==> config.mk <==
export PLATFORM = asap7
export DESIGN_NAME = sprite_line_fetcher
export DESIGN_NICKNAME = d
export VERILOG_FILES = /design/src/rtl/sprite_line_fetcher.sv
export SDC_FILE = /design/constraint.sdc
export NUM_CORES = 1
export LEC_CHECK = 0
export BUFFER_PORTS_ARGS = -buffer_cell BUFx2_ASAP7_75t_R
export CORE_ASPECT_RATIO = 1.2
export CORE_MARGIN = 1
export CORE_UTILIZATION = 44
export CORNER = BC
export CTS_CLUSTER_DIAMETER = 50
export DETAILED_ROUTE_END_ITERATION = 7
export GPL_ROUTABILITY_DRIVEN = 0
export PLACE_DENSITY_LB_ADDON = 0.2
export SYNTH_ARGS = -nofsm -noshare
export SYNTH_HDL_FRONTEND = slang
export SYNTH_SLANG_ARGS = --single-unit
==> constraint.sdc <==
# times in ps, capacitances in fF
create_clock -name clk -period 243 [get_ports clk]
set_input_delay 24.3 -clock clk [delete_from_list [all_inputs] [get_ports clk]]
set_output_delay 24.3 -clock clk [all_outputs]
set_load 0.5 [all_outputs]
==> src/rtl/sprite_line_fetcher.sv <==
// sprite_line_fetcher
//   Fetches one 8-pixel sprite row from the sprite ROM per scanline and replays it
//   as a registered per-pixel opacity flag while the display x-counter sweeps the
//   sprite's horizontal span.
//
// Ports
//   clk, reset        system clock, synchronous active-high reset
//   fetch_start       one-cycle fetch request (h-blank), accepted in IDLE/READY only
//   sprite_id         sprite to fetch (latched on accepted fetch_start)
//   orientation       0=UP 1=RIGHT 2=DOWN 3=LEFT (latched)
//   line_index        sprite row 0..7 (latched)
//   sprite_x          left screen column of the sprite (latched)
//   pixel_x           current display column
//   pixel_valid       high in active video
//   rom_read_enable   one-cycle ROM read strobe
//   rom_sprite_id,
//   rom_orientation,
//   rom_line_index    ROM address, held stable from the latch until the next fetch
//   rom_data          ROM row, MSB = leftmost pixel, 0 = opaque, 1 = transparent
//   busy              fetch in progress
//   line_ready        line buffer holds a valid row
//   pixel_opaque      registered: pixel_x hits an opaque pixel of the buffered row
module sprite_line_fetcher #(
  parameter int ROM_LATENCY  = 1,
  parameter int SCALE_LOG2   = 0,
  parameter int SPRITE_COUNT = 9
) (
  input  logic       clk,
  input  logic       reset,
  input  logic       fetch_start,
  input  logic [3:0] sprite_id,
  input  logic [1:0] orientation,
  input  logic [2:0] line_index,
  input  logic [9:0] sprite_x,
  input  logic [9:0] pixel_x,
  input  logic       pixel_valid,
  output logic       rom_read_enable,
  output logic [3:0] rom_sprite_id,
  output logic [1:0] rom_orientation,
  output logic [2:0] rom_line_index,
  input  logic [7:0] rom_data,
  output logic       busy,
  output logic       line_ready,
  output logic       pixel_opaque
);

  typedef enum logic [1:0] {
    ST_IDLE,
    ST_REQ,
    ST_WAIT,
    ST_READY
  } state_t;

  localparam int         SPAN_W   = 8 << SCALE_LOG2;
  localparam logic [4:0] ID_LIMIT = 5'(SPRITE_COUNT);
  localparam logic [1:0] LAT_LAST = 2'(ROM_LATENCY - 1);

  state_t      state_q, state_d;
  logic [3:0]  id_q, id_d;
  logic [1:0]  orient_q, orient_d;
  logic [2:0]  line_q, line_d;
  logic [9:0]  sx_q, sx_d;
  logic [1:0]  lat_cnt_q, lat_cnt_d;
  logic [7:0]  line_buf_q, line_buf_d;
  logic        pixel_opaque_q, pixel_opaque_d;

  logic        id_blank;
  logic [10:0] px_ext, sx_ext, sx_end, offset;
  logic [2:0]  col;
  logic        hit;

  // IDs beyond the populated part of the ROM are never read; they become a blank row.
  assign id_blank = ({1'b0, id_q} >= ID_LIMIT);

  // Span compare is done in 11 bits so a sprite near column 1023 clips at the
  // right edge instead of wrapping its tail around to column 0.
  assign px_ext = {1'b0, pixel_x};
  assign sx_ext = {1'b0, sx_q};
  assign sx_end = sx_ext + 11'(SPAN_W);
  assign offset = px_ext - sx_ext;
  assign col    = 3'(offset >> SCALE_LOG2);
  assign hit    = pixel_valid && (px_ext >= sx_ext) && (px_ext < sx_end);

  // Next-state logic for the fetch FSM plus the line buffer and address latch.
  always_comb begin
    state_d         = state_q;
    id_d            = id_q;
    orient_d        = orient_q;
    line_d          = line_q;
    sx_d            = sx_q;
    lat_cnt_d       = lat_cnt_q;
    line_buf_d      = line_buf_q;
    rom_read_enable = 1'b0;
    busy            = 1'b0;

    case (state_q)
      ST_IDLE, ST_READY: begin
        if (fetch_start) begin
          id_d     = sprite_id;
          orient_d = orientation;
          line_d   = line_index;
          sx_d     = sprite_x;
          state_d  = ST_REQ;
        end
      end
      ST_REQ: begin
        busy = 1'b1;
        if (id_blank) begin
          line_buf_d = 8'hFF;
          state_d    = ST_READY;
        end else begin
          rom_read_enable = 1'b1;
          lat_cnt_d       = 2'd0;
          state_d         = ST_WAIT;
        end
      end
      ST_WAIT: begin
        busy = 1'b1;
        if (lat_cnt_q == LAT_LAST) begin
          line_buf_d = rom_data;
          state_d    = ST_READY;
        end else begin
          lat_cnt_d = lat_cnt_q + 2'd1;
        end
      end
      default: state_d = ST_IDLE;
    endcase
  end

  // An accepted refetch blanks the output on the very next pixel so the old row
  // is never shown once a new one has been requested.
  always_comb begin
    pixel_opaque_d = (state_q == ST_READY) && !fetch_start && hit && !line_buf_q[3'd7 - col];
  end

  // State and datapath registers; reset discards anything in flight from the ROM.
  always_ff @(posedge clk) begin
    if (reset) begin
      state_q        <= ST_IDLE;
      id_q           <= 4'd0;
      orient_q       <= 2'd0;
      line_q         <= 3'd0;
      sx_q           <= 10'd0;
      lat_cnt_q      <= 2'd0;
      line_buf_q     <= 8'hFF;
      pixel_opaque_q <= 1'b0;
    end else begin
      state_q        <= state_d;
      id_q           <= id_d;
      orient_q       <= orient_d;
      line_q         <= line_d;
      sx_q           <= sx_d;
      lat_cnt_q      <= lat_cnt_d;
      line_buf_q     <= line_buf_d;
      pixel_opaque_q <= pixel_opaque_d;
    end
  end

  assign rom_sprite_id   = id_q;
  assign rom_orientation = orient_q;
  assign rom_line_index  = line_q;
  assign line_ready      = (state_q == ST_READY);
  assign pixel_opaque    = pixel_opaque_q;

endmodule

# Word level (Yosys, flattened, before mapping)
# Index checks and enable logic that the tools add are counted.
[totals]
out_inout_bits = 13
inputBits = 41
reg_bits = 32
[op_classes]
n_eq_ne = 8
addsub = 4
mux = 15
n_reduce_logical = 16
n_lt_le_gt_ge = 4
[ops]
columns = ["operator", "n"]
rows = [
  ["two-way mux 8 bit", 2],
  ["one-hot mux 8 bit (2 select lines)", 1],
  ["adder 10 x 4 -> 11 bit, second input constant", 1],
  ["< comparator 10 x 11 -> 1 bit", 1],
  ["greater-or-equal comparator 10 bit", 1],
  ["!= test 2 bit, second input constant", 5],
  ["two-way mux 2 bit", 4],
  ["one-hot mux 2 bit (3 select lines)", 1],
  ["AND reduction 3 bit", 2],
  ["logical AND 1 bit", 5],
  ["two-way mux 1 bit", 5],
  ["equality test 2 bit, second input constant", 2],
  ["greater-or-equal comparator 4 bit, second input constant", 1],
  ["logical NOT 2 bit", 2],
  ["< comparator 3 x 4 -> 1 bit, second input constant", 1],
  ["one-hot mux 2 bit (2 select lines)", 1],
  ["AND reduction 2 bit", 2],
  ["OR reduction 2 bit", 2],
  ["binary-select mux 1 bit (select 3 bit)", 1],
  ["subtractor 3 bit", 1],
  ["subtractor 3 bit, first input constant", 1],
  ["adder 2 x 1 -> 2 bit, second input constant", 1],
  ["equality test 2 x 1 -> 1 bit, second input constant", 1],
  ["logical NOT 1 bit", 2],
  ["nonzero test 2 bit", 1],
]

# Longest topological paths before layout
# Gate-level depths: netlist (run 1).
[logic_depth]
depth_word = 6
ltp_mapped = 8
mapped_depth_nobuf = 8

# Worst setup path before layout (run 1)
# No wires, ideal clock.
[synth_timing]
path_type = "reg2reg"
start = "register sx_q[0]"
end = "register pixel_opaque_q, in the netlist pixel_opaque"
stages_incl_launch_ff = 7
period_less_slack_ps = 237.1
setup_slack_ps = 5.9
t_arrival_ps = 221.7
required_time_ps = 227.6
cell_sequence = "DFFHQNx1 > NOR2x1 > FAx1 > OA211x2 > OAI21x1 > OA211x2 > AND4x2"
[synth_via]
elab_chain_len = 6
word_cells_on_any_way = 12
[synth_lines]
columns = ["element", "line", "rtl"]
rows = [
  ["from (decl)", "62", "logic [9:0] sx_q, sx_d;"],
  ["from (signal assigned)", "143", "sx_q <= 10'd0;"],
  ["from (signal assigned)", "152", "sx_q <= sx_d;"],
  ["parallel branches: the longest is 5 deep, another holds adder 10 x 4 -> 11 bit", "n/a", ""],
  ["logical AND 1 bit (*)", "133", "pixel_opaque_d = (state_q == ST_READY) && !fetch_start && hit && !line_buf_q[3'd7 - col];"],
  ["to (signal assigned)", "155", "pixel_opaque_q <= pixel_opaque_d;"],
  ["to (decl)", "65", "logic pixel_opaque_q, pixel_opaque_d;"],
]
# Every way passes the cells marked *. The select of a mux whose other input is x is not followed.
# A chain may end at the register's enable or synchronous reset.

# Final worst setup path (run 1)
# Ends and elaborated chain as after synthesis.

==> impl_metrics.py, run 1 <==
metrics = {
    "place": {
        "dp_hpwl_um": 398.5,
        "place_inst": 321,
        "port_buffers": 53,
    },
    "sta": {
        "final.min_clock_period_ps": 213.1,
        "fmax_mhz": 4693,
        "rsz0062_at_grt": "false",
        "finalMaxSlewViolations": 0,
        "tightest_slew_ps": 77.16,
        "setup-tns-final_ps": 0,
        "finalClockSkew_ps": 3.267,
        "holdWs_ps": 4.042,
        "setup_viol": 0,
        "relSlewSlack_pct": 75.89,
        "hold_viol_final": 0,
        "fin_crit_sh_pct": 87.69,
    },
    "route": {
        "drtIter0Drc": 48,
        "routed_wl_um": 527,
        "ant_nets": 0,
        "dr_wl_m4_um": 49,
        "drc": 0,
        "wl_m2_um": 205,
        "viasPerCell": 6.336,
        "dr_wl_m3_um": 240,
        "first_pass_iters": 2,
        "post_drt_wl_per_cell_um": 1.597,
        "via_count": 2091,
    },
    "floorplanning": {
        "fp.dieW_um": 9.216,
        "die_area_um2": 98.23,
        "rows": 31,
        "initial_core_util_pct": 45.74,
        "die-height_um": 10.66,
        "coreArea_um2": 60.11,
        "ios": 54,
    },
    "grt": {
        "grt_start_max_net_pins": 27,
        "globalRouteOverflowTotal": 0,
        "grt_pass1_vias": 2101,
        "grt_pass1_wl_um": 871,
        "grtUsageTotal_pct": 6.804,
    },
    "layout": {
        "area_delta_synth_final_pct": 19.94,
        "insertedDiodeCount": 0,
        "mostFrequentLayoutCells": "BUFx2 (59), DFFHQNx1 (32), INVx1 (25), AO21x1 (25), OA211x2 (24)",
        "drive_gt1_share_pct": 45.15,
        "final_common_cell": "BUFx2",
        "final_nets": 309,
        "final_cells": 330,
    },
    "power_and_ir_drop": {
        "p_comb_share_pct": 34.7,
        "p_per_area_mw_per_mm2": 17930,
        "p_int_uw": 405.5,
        "vdd_ir_drop_max_mv": 3.511,
        "sw_frac_of_total_pct": 31.41,
        "switchingPower_uw": 185.7,
        "p_clk_share_pct": 22.8,
        "sequentialPowerShare_pct": 42.5,
        "p_leak_uw": 0.01972,
    },
    "cts": {
        "clk_transition_reported_paths_ps": 24,
        "insertion_delay_ps": 38,
        "cts_sinks": 32,
        "htree_num_levels": 2,
        "root_buffer": "BUFx2",
        "cts_buffers": 5,
        "cts_tree": "built",
        "clockBufferDepth": 2,
    },
    "synthesis": {
        "synth_area_um2": 27.50,
        "synthArstFlopShare_pct": 0,
        "synth_ff_type": "DFFHQNx1",
        "syn-num-nets": 259,
        "synthCells": 217,
        "yosysWarnings": 1,
        "ys_seq_area_share_pct": 33.93,
        "avgSynthCellArea_um2": 0.1267,
        "synth_seq_cells": 32,
        "ys_types": 32,
    },
    "critical_path": {
        "critical_path_arrival_ps": 251,
        "crit_start": "sx_q[0]",
        "r2r_slack_ps": 30,
        "worstSetupStartpointType": "register",
        "crit_fanout": 5,
        "r2r_end": "pixel_opaque",
        "crit_type": "reg2reg",
        "crit-reg2reg-launch": "sx_q[0]",
        "crit_required_ps": 281,
        "cp-end-kind": "register",
        "rr_worst_depth": 8,
    },
    "flow_run": {
        "maxCapViolCount": 0,
    },
    "hold_path": {
        "hold_path_depth": 2,
        "hold_end": "sx_q[4]",
        "worstHoldPathType": "in2reg",
        "min_from": "sprite_x[4]",
    },
    "outcome": {
        "outcome": "finished, final reports clean",
    },
}
-- timing repair --
item,4_1_cts,5_1_grt
setup endpoints to repair,0,1
hold buffers,0,0
gates resized for setup,0,0
setup buffers,0,1
-- critical path, stage by stage, from the launching register on --
cell and delay [ps]:
DFFHQNx1 42, NOR2x1 14, FAx1 20, MAJx2 29, OA22x2 21, AO222x2 29, AO222x2 29, AO21x1 16
AND4x2 12
-- layout make-up --
cell class | instances | area [um2]
inverter | 25 | 1.094
fill | 355 | 27.13
sequential | 32 | 9.331
tap | 62 | 1.808
multi-input combinational | 146 | 15.79
timing repair buffer | 57 | 4.214
clock buffer | 7 | 0.6707
clock inverter | 1 | 0.07290
-- stage by stage --
stage / setup slack, ps / area, um2 / total power, uW / utilization, %
2_1_floorplan: 5.919 / 27.50 / 431.4 / -
3_3_place_gp: 9.082 / 32.15 / 461.8 / 53.48
3_5_place_dp: 4.168 / 32.15 / 462.7 / 53.48
4_1_cts: 5.643 / 32.89 / 591.1 / 54.72
5_1_grt: 23.80 / 32.98 / 611.1 / 54.86
6_report: 29.92 / 32.98 / 591.2 / 54.86
-- worst max path at each step --
| stage | endpoint | cells after the start |
|---|---|---|
| 2_1_floorplan | pixel_opaque | 6 |
| 3_3_place_gp | pixel_opaque | 6 |
| 3_5_place_dp | pixel_opaque | 6 |
| 4_1_cts | pixel_opaque | 6 |
| 5_1_grt | pixel_opaque | 8 |
| 6_report | pixel_opaque | 8 |
-- metal layers --
layer	global-route usage [%]	up-vias	part of all wire, %
M7	0	-	0
M3	13.10	119	46
M6	0	0	0
M4	2.909	30	9.3
M2	14.06	1087	39
M1	-	855	-
M5	3.341	0	6.1
-- Yosys cell counts, types with 2 or more instances --
cell | n | area, um2
OA211x2 | 24 | 2.799
NAND2x1 | 21 | 1.837
AND3x1 | 6 | 0.5249
BUFx2 | 8 | 0.5832
XOR2x2 | 4 | 0.6415
AO21x1 | 25 | 2.187
AO221x1 | 3 | 0.4374
BUFx6f | 3 | 0.4374
AOI211x1 | 2 | 0.3499
AO222x2 | 2 | 0.3499
OA21x2 | 4 | 0.4082
OAI21x1 | 3 | 0.3499
OR2x2 | 3 | 0.2624
NOR2x1 | 5 | 0.4374
AOI21x1 | 3 | 0.3499
BUFx3 | 3 | 0.2624
XNOR2x2 | 7 | 1.123
DFFHQNx1 | 32 | 9.331
MAJx2 | 4 | 0.5249
AND2x2 | 4 | 0.3499
INVx1 | 25 | 1.094
OR3x1 | 15 | 1.312
OA22x2 | 2 | 0.2916
-- kinds of logic after synthesis --
logic type,count (synthesis),synth area share (%)
compound gates,71,28.79
simple gates,58,18.93
buf+inv,39,8.643
flops,32,33.93
xor+xnor,12,7.052
fa+ha+maj,5,2.651
-- power groups by stage --
stage                     clock network, uW  registers, uW  logic (uW)
after floorplan                           0            252         180
after global placement                    0            260         202
after detailed placement                  0            260         203
after CTS                               136            252         204
after global routing                    143            253         215
final                                   135            251         205
-- flip-flops by register name, indices dropped and copies added, names as in the netlist --
name	flops
sx_q	10
line_buf_q	8
rom_sprite_id	4
pixel_opaque	1
lat_cnt_q	2
rom_orientation	2
state_q	2
rom_line_index	3
No activity file was read; power rests on OpenSTA's default activity.
==> inputs of run 2 (changes only) <==
Settings changed: CTS_BUF_LIST set to BUFx4_ASAP7_75t_R BUFx8_ASAP7_75t_R, GPL_ROUTABILITY_DRIVEN 0 to 1.
==> run 2 against run 1 <==
  * Critical path depth stayed put
  * Register-to-register slack hardly changed
  * Sequential cell count stayed put
  * Hold slack worse by 2.0 ps
  * Global-route usage hardly changed
  * Clock skew is 0.78 ps lower
  * Sequential power hardly changed
  * Utilization stayed put
  * Die area stayed put
  * Routed wire length is 0.19% lower
  * Maximum frequency is 0.68% lower
  * Power is 0.11% higher
  * Critical endpoint unchanged
  * Highest routed layer unchanged
==> impl_metrics.py, run 2 (synthesis results as in run 1) <==
metrics = {
    "outcome": {
        "outcome": "finished, final reports clean",
    },
    "layout": {
        "fin_util_pct": 54.86,
        "multiInputGateArea_um2": 15.79,
        "final_common_cell": "BUFx2",
        "final_nets": 309,
        "insertedDiodeCount": 0,
        "area_delta_synth_final_pct": 19.94,
        "seq_area_um2": 9.331,
        "drive_gt1_share_pct": 45.15,
        "nFillCells": 352,
        "mostFrequentLayoutCells": "BUFx2 (53), DFFHQNx1 (32), INVx1 (25), AO21x1 (25), OA211x2 (24)",
        "regMostFlops": "sx_q",
        "largest_register_ffs": 10,
    },
    "cts": {
        "clk_transition_reported_paths_ps": 16,
        "cts_resized": 0,
        "cts_tree": "built",
        "cts_setup_buffers": 0,
        "htree_num_levels": 2,
        "cts_sinks": 32,
        "root_buffer": "BUFx4",
        "cts_hold_buf": 0,
        "insertion_delay_ps": 41,
        "clockBufferDepth": 2,
        "cts_buffers": 5,
    },
    "critical_path": {
        "path_cells": "NOR2x1 -> FAx1 -> MAJx2 -> OA22x2 -> AO222x2 -> AO222x2 -> AO21x1 -> AND4x2",
        "crit_fanout": 5,
        "r2r_slack_ps": 28,
        "r2r_end": "pixel_opaque",
        "rr_worst_depth": 8,
        "crit_cells": 8,
        "slowest_stage": "DFFHQNx1",
        "critical_path.top_delay_family": "compound AO/OA/AOI/OAI gates",
        "critical_path_arrival_ps": 252,
        "crit_required_ps": 281,
        "crit_type": "reg2reg",
        "critPathBufInv": 0,
        "cp-end-kind": "register",
        "worstSetupStartpointType": "register",
        "crit_top_cell": "AO222x2",
        "slowest_delay_ps": 41,
        "crit-reg2reg-launch": "sx_q[0]",
    },
    "power_and_ir_drop": {
        "p_leak_uw": 0.01972,
        "p_per_area_mw_per_mm2": 17950,
        "vdd_ir_drop_max_mv": 3.548,
    },
    "sta": {
        "fin_crit_sh_pct": 88.29,
        "tightest_slew_ps": 76.86,
        "rsz0062_at_grt": "false",
        "final.min_clock_period_ps": 214.5,
        "finalClockSkew_ps": 2.491,
        "setup-tns-final_ps": 0,
        "hold_viol_final": 0,
        "setup_viol": 0,
        "finalMaxSlewViolations": 0,
        "fmax_mhz": 4661,
        "relSlewSlack_pct": 75.98,
    },
    "floorplanning": {
        "fp.dieW_um": 9.216,
        "coreArea_um2": 60.11,
        "initial_core_util_pct": 45.74,
        "die-height_um": 10.66,
        "ios": 54,
        "rows": 31,
        "die_area_um2": 98.23,
    },
    "route": {
        "first_pass_iters": 2,
        "ant_nets": 0,
        "routed_wl_um": 526,
        "viasPerCell": 6.452,
        "drtIter0Drc": 37,
        "post_drt_wl_per_cell_um": 1.594,
        "via_count": 2129,
        "drc": 0,
    },
    "hold_path": {
        "min_from": "sprite_id[0]",
        "hold_path_depth": 2,
        "hold_end": "rom_sprite_id[0]",
        "worstHoldPathType": "in2reg",
    },
    "grt": {
        "globalRouteOverflowTotal": 0,
        "grt_pass1_wl_um": 870,
        "grtUsageTotal_pct": 6.811,
        "grt_pass1_vias": 2101,
        "grt_start_max_net_pins": 27,
    },
    "place": {
        "dp_hpwl_um": 398.5,
        "port_buffers": 53,
        "routabilityCongestion": 0.5443,
    },
    "flow_run": {
        "maxCapViolCount": 0,
    },
}
## run 2: cell count changes in the layout (fill, tap and decap cells not counted)
cell	delta
BUFx4	+6
BUFx12	-1
INVx2	+1
BUFx2	-6
## run 2: area by class of cell
cell class	count	share of cell area, %
clock buffer	6	1.857
clock inverter	2	0.3979
inverter	25	3.316
multi-input combinational	146	47.88
sequential	32	28.29
tap	62	5.482
timing repair buffer	57	12.78
## run 2: metal layers
| layer | track usage [%] | vias up | routed length (um) |
|---|---|---|---|
| M5 | 3.473 | 0 | 31 |
| M1 | - | 855 | - |
| M7 | 0 | - | 0 |
| M2 | 14.21 | 1127 | 207 |
| M4 | 2.909 | 32 | 48 |
| M3 | 12.91 | 115 | 238 |
| M6 | 0 | 0 | 0 |
## run 2: report_power, final
group          internal, uW  switching (uW)
logic                   113            91.9
clock network          62.4            71.9
registers               231            21.8
## run 2: per-stage QoR
| step | cell area, um2 | power (uW) | setup WS [ps] | std cells | hold WS, ps |
|---|---|---|---|---|---|
| 4_1_cts | 32.89 | 592.2 | 7.811 | 329 | 1.938 |
| 3_3_place_gp | 32.15 | 461.8 | 9.082 | 321 | 46.72 |
| 5_1_grt | 32.98 | 611.6 | 23.48 | 330 | 0.6861 |
| 3_5_place_dp | 32.15 | 462.7 | 4.168 | 321 | 46.78 |
| 2_1_floorplan | 27.50 | 431.4 | 5.919 | 217 | 27.90 |
| 6_report | 32.98 | 591.9 | 28.47 | 330 | 2.053 |
## run 2: how the worst max path moves through the flow
stage	start	slack [ps]	end
6_report	sx_q[0]	28	pixel_opaque
5_1_grt	sx_q[0]	23	pixel_opaque
4_1_cts	sx_q[0]	8	pixel_opaque
3_5_place_dp	sx_q[0]	4	pixel_opaque
3_3_place_gp	sx_q[0]	9	pixel_opaque
2_1_floorplan	sx_q[0]	6	pixel_opaque
==> inputs of run 3 (changes only) <==
Settings changed: ABC_AREA set to 1, REMOVE_ABC_BUFFERS set to 1.
==> run 3 against run 2 <==
  * Routed wire length up 5.7%
  * Sequential share of layout area decreased by 4.3 points
  * Final area rose by 18%
  * Critical endpoint unchanged
  * Synthesized cell count up 14%
  * Clock power barely moved
  * Area after synthesis increased by 14%
  * Highest routed layer unchanged
  * Die area rose by 11%
  * Hold slack improved by 3.2 ps
  * Largest power group unchanged
  * Final cell count grew 19%
  * Utilization grew 2.5 points
  * Sequential power barely moved
==> impl_metrics.py, run 3 <==
metrics = {
    "outcome": {
        "outcome": "finished, final reports clean",
    },
    "sta": {
        "setup-tns-final_ps": 0,
        "rsz0062_at_grt": "false",
        "final.min_clock_period_ps": 220.1,
        "holdWs_ps": 5.295,
        "setup_viol": 0,
        "fin_crit_sh_pct": 90.58,
        "finalClockSkew_ps": 2.123,
        "tightest_slew_ps": 75.00,
        "finalMaxSlewViolations": 0,
        "fmax_mhz": 4543,
        "hold_viol_final": 0,
        "relSlewSlack_pct": 76.56,
    },
    "layout": {
        "area_delta_synth_final_pct": 24.50,
        "final_common_cell": "BUFx2",
        "insertedDiodeCount": 0,
        "regMostFlops": "sx_q",
        "drive_gt1_share_pct": 51.99,
        "mostFrequentLayoutCells": "BUFx2 (80), OA21x2 (39), INVx1 (36), DFFHQNx1 (32), OAI21x1 (23)",
        "final_nets": 368,
        "largest_register_ffs": 10,
    },
    "critical_path": {
        "worstSetupStartpointType": "register",
        "crit_required_ps": 276,
        "cp-end-kind": "register",
        "slowest_delay_ps": 64,
        "critical_path.top_delay_family": "adder cells",
        "crit_start": "sx_q[0]",
        "crit_type": "reg2reg",
        "critPathBufInv": 1,
        "slowest_stage": "FAx1",
        "critical_path_arrival_ps": 253,
        "crit_fanout": 3,
        "crit_top_cell": "AOI21x1",
        "path_cells": "NOR2x1 -> FAx1 -> INVx1 -> AOI21x1 -> OAI21x1 -> AOI21x1 -> NOR3x1 -> NAND2x1 -> AOI21x1",
        "crit-reg2reg-launch": "sx_q[0]",
    },
    "grt": {
        "globalRouteOverflowTotal": 0,
        "grt_pass1_vias": 2278,
        "grtUsageTotal_pct": 6.627,
        "grt_start_max_net_pins": 29,
        "grt_pass1_wl_um": 937,
    },
    "synthesis": {
        "ys_types": 34,
        "yosys.area.top_type_share_pct": 29.86,
        "synthArstFlopShare_pct": 0,
        "synth-simple-area-share_pct": 20.81,
        "synth_common_cells": "OA21x2 (39), INVx1 (36), DFFHQNx1 (32), OAI21x1 (23), AOI21x1 (22)",
        "synthAdderAreaFrac_pct": 1.493,
        "synthCells": 248,
        "yosysWarnings": 1,
        "synth.area.top_cells": "DFFHQNx1 (30%), OA21x2 (13%), OAI21x1 (8.6%)",
        "synth_area_um2": 31.25,
        "synthXorXnorAreaFrac_pct": 4.153,
        "synth_compound_area_share_pct": 33.60,
        "synth_seq_cells": 32,
        "ys_seq_area_share_pct": 29.86,
        "yosysTopAreaCell": "DFFHQNx1",
        "synth_comb_area_leader": "compound AO/OA/AOI/OAI gates",
        "avgSynthCellArea_um2": 0.1260,
        "synth_ff_type": "DFFHQNx1",
        "yosysMostFrequentCell": "OA21x2",
    },
    "power_and_ir_drop": {
        "p_per_area_mw_per_mm2": 16160,
        "vdd_ir_drop_max_mv": 3.266,
        "p_leak_uw": 0.02249,
    },
    "place": {
        "dp_hpwl_um": 440.6,
        "port_buffers": 53,
        "routabilityCongestion": 0.5295,
    },
    "cts": {
        "cts_setup_buffers": 0,
        "root_buffer": "BUFx4",
        "clk_transition_reported_paths_ps": 15,
        "cts_buffers": 5,
        "insertion_delay_ps": 40,
        "clockBufferDepth": 2,
        "cts_resized": 0,
        "htree_num_levels": 2,
        "cts_tree": "built",
        "cts_sinks": 32,
        "cts_hold_buf": 27,
    },
    "route": {
        "drtIter0Drc": 48,
        "routed_wl_um": 556,
        "post_drt_wl_per_cell_um": 1.415,
        "first_pass_iters": 2,
        "ant_nets": 0,
        "viasPerCell": 5.679,
        "via_count": 2232,
        "drc": 0,
    },
    "floorplanning": {
        "initial_core_util_pct": 46.06,
        "ios": 54,
        "coreArea_um2": 67.84,
        "fp.dieW_um": 9.692,
        "rows": 33,
        "die-height_um": 11.23,
        "die_area_um2": 108.8,
    },
    "hold_path": {
        "worstHoldPathType": "in2reg",
        "min_from": "reset",
    },
    "flow_run": {
        "maxCapViolCount": 0,
    },
}
==> run 3: final cells by class <==
cell class                 count  area [um2]
fill                         374       28.94
multi-input combinational    162       18.76
sequential                    32       9.331
timing repair buffer          82       6.007
inverter                      43       2.129
tap                           66       1.925
clock buffer                   6      0.6124
clock inverter                 2      0.1312
==> run 3: worst register-to-register path: cells and delay by family (launching register included) <==
kind            cells  stage delay [ps]
compound gates      4               40
fa+ha+maj           1               64
buf+inv             1               26
flops               1               46
simple gates        3               36
==> run 3: logic make-up (layout without fill, tap and decap cells) <==
| group | Yosys count | count (layout) |
|---|---|---|
| xor gates and xnor gates | 8 | 8 |
| DFF | 32 | 32 |
| buffers and inverters | 54 | 133 |
| and+or+nand+nor | 56 | 56 |
| AOI/OAI and AO/OA | 95 | 95 |
| adders and majority gates | 3 | 3 |
==> run 3: where the power goes <==
part / switching, uW / leakage [uW] / internal [uW]
registers: 22.1 / 0.00487 / 230
logic: 128 / 0.0171 / 117
clock network: 69.6 / 0.000538 / 62.3
==> run 3: through the flow <==
stage | cell area [um2] | total power, uW | cells | setup WS [ps] | utilization, %
floorplan | 30.22 | 449.2 | 237 | 31.25 | -
detailed placement | 36.19 | 495.5 | 358 | 20.52 | 53.34
global route | 38.90 | 651.0 | 393 | 12.76 | 57.34
finish | 38.90 | 628.7 | 393 | 22.90 | 57.34
CTS | 38.90 | 633.3 | 393 | 22.56 | 57.34
global placement | 36.19 | 494.1 | 358 | 22.33 | 53.34
==> run 3: worst paths after layout <==
path	endpoint	slack [ps]	depth (start not counted)
max	pixel_opaque	23	9
min	sx_q[4]	5	3
max reg2reg	pixel_opaque	23	9
min reg2reg	line_buf_q[4]	48	2
==> run 3: layer usage <==
layer	wire length (um)	track usage [%]	part of all wire (%)
M6	0	0	0
M5	30	2.978	5.4
M4	36	2.693	6.5
M3	271	13.35	49
M7	0	0	0
M2	218	13.36	39
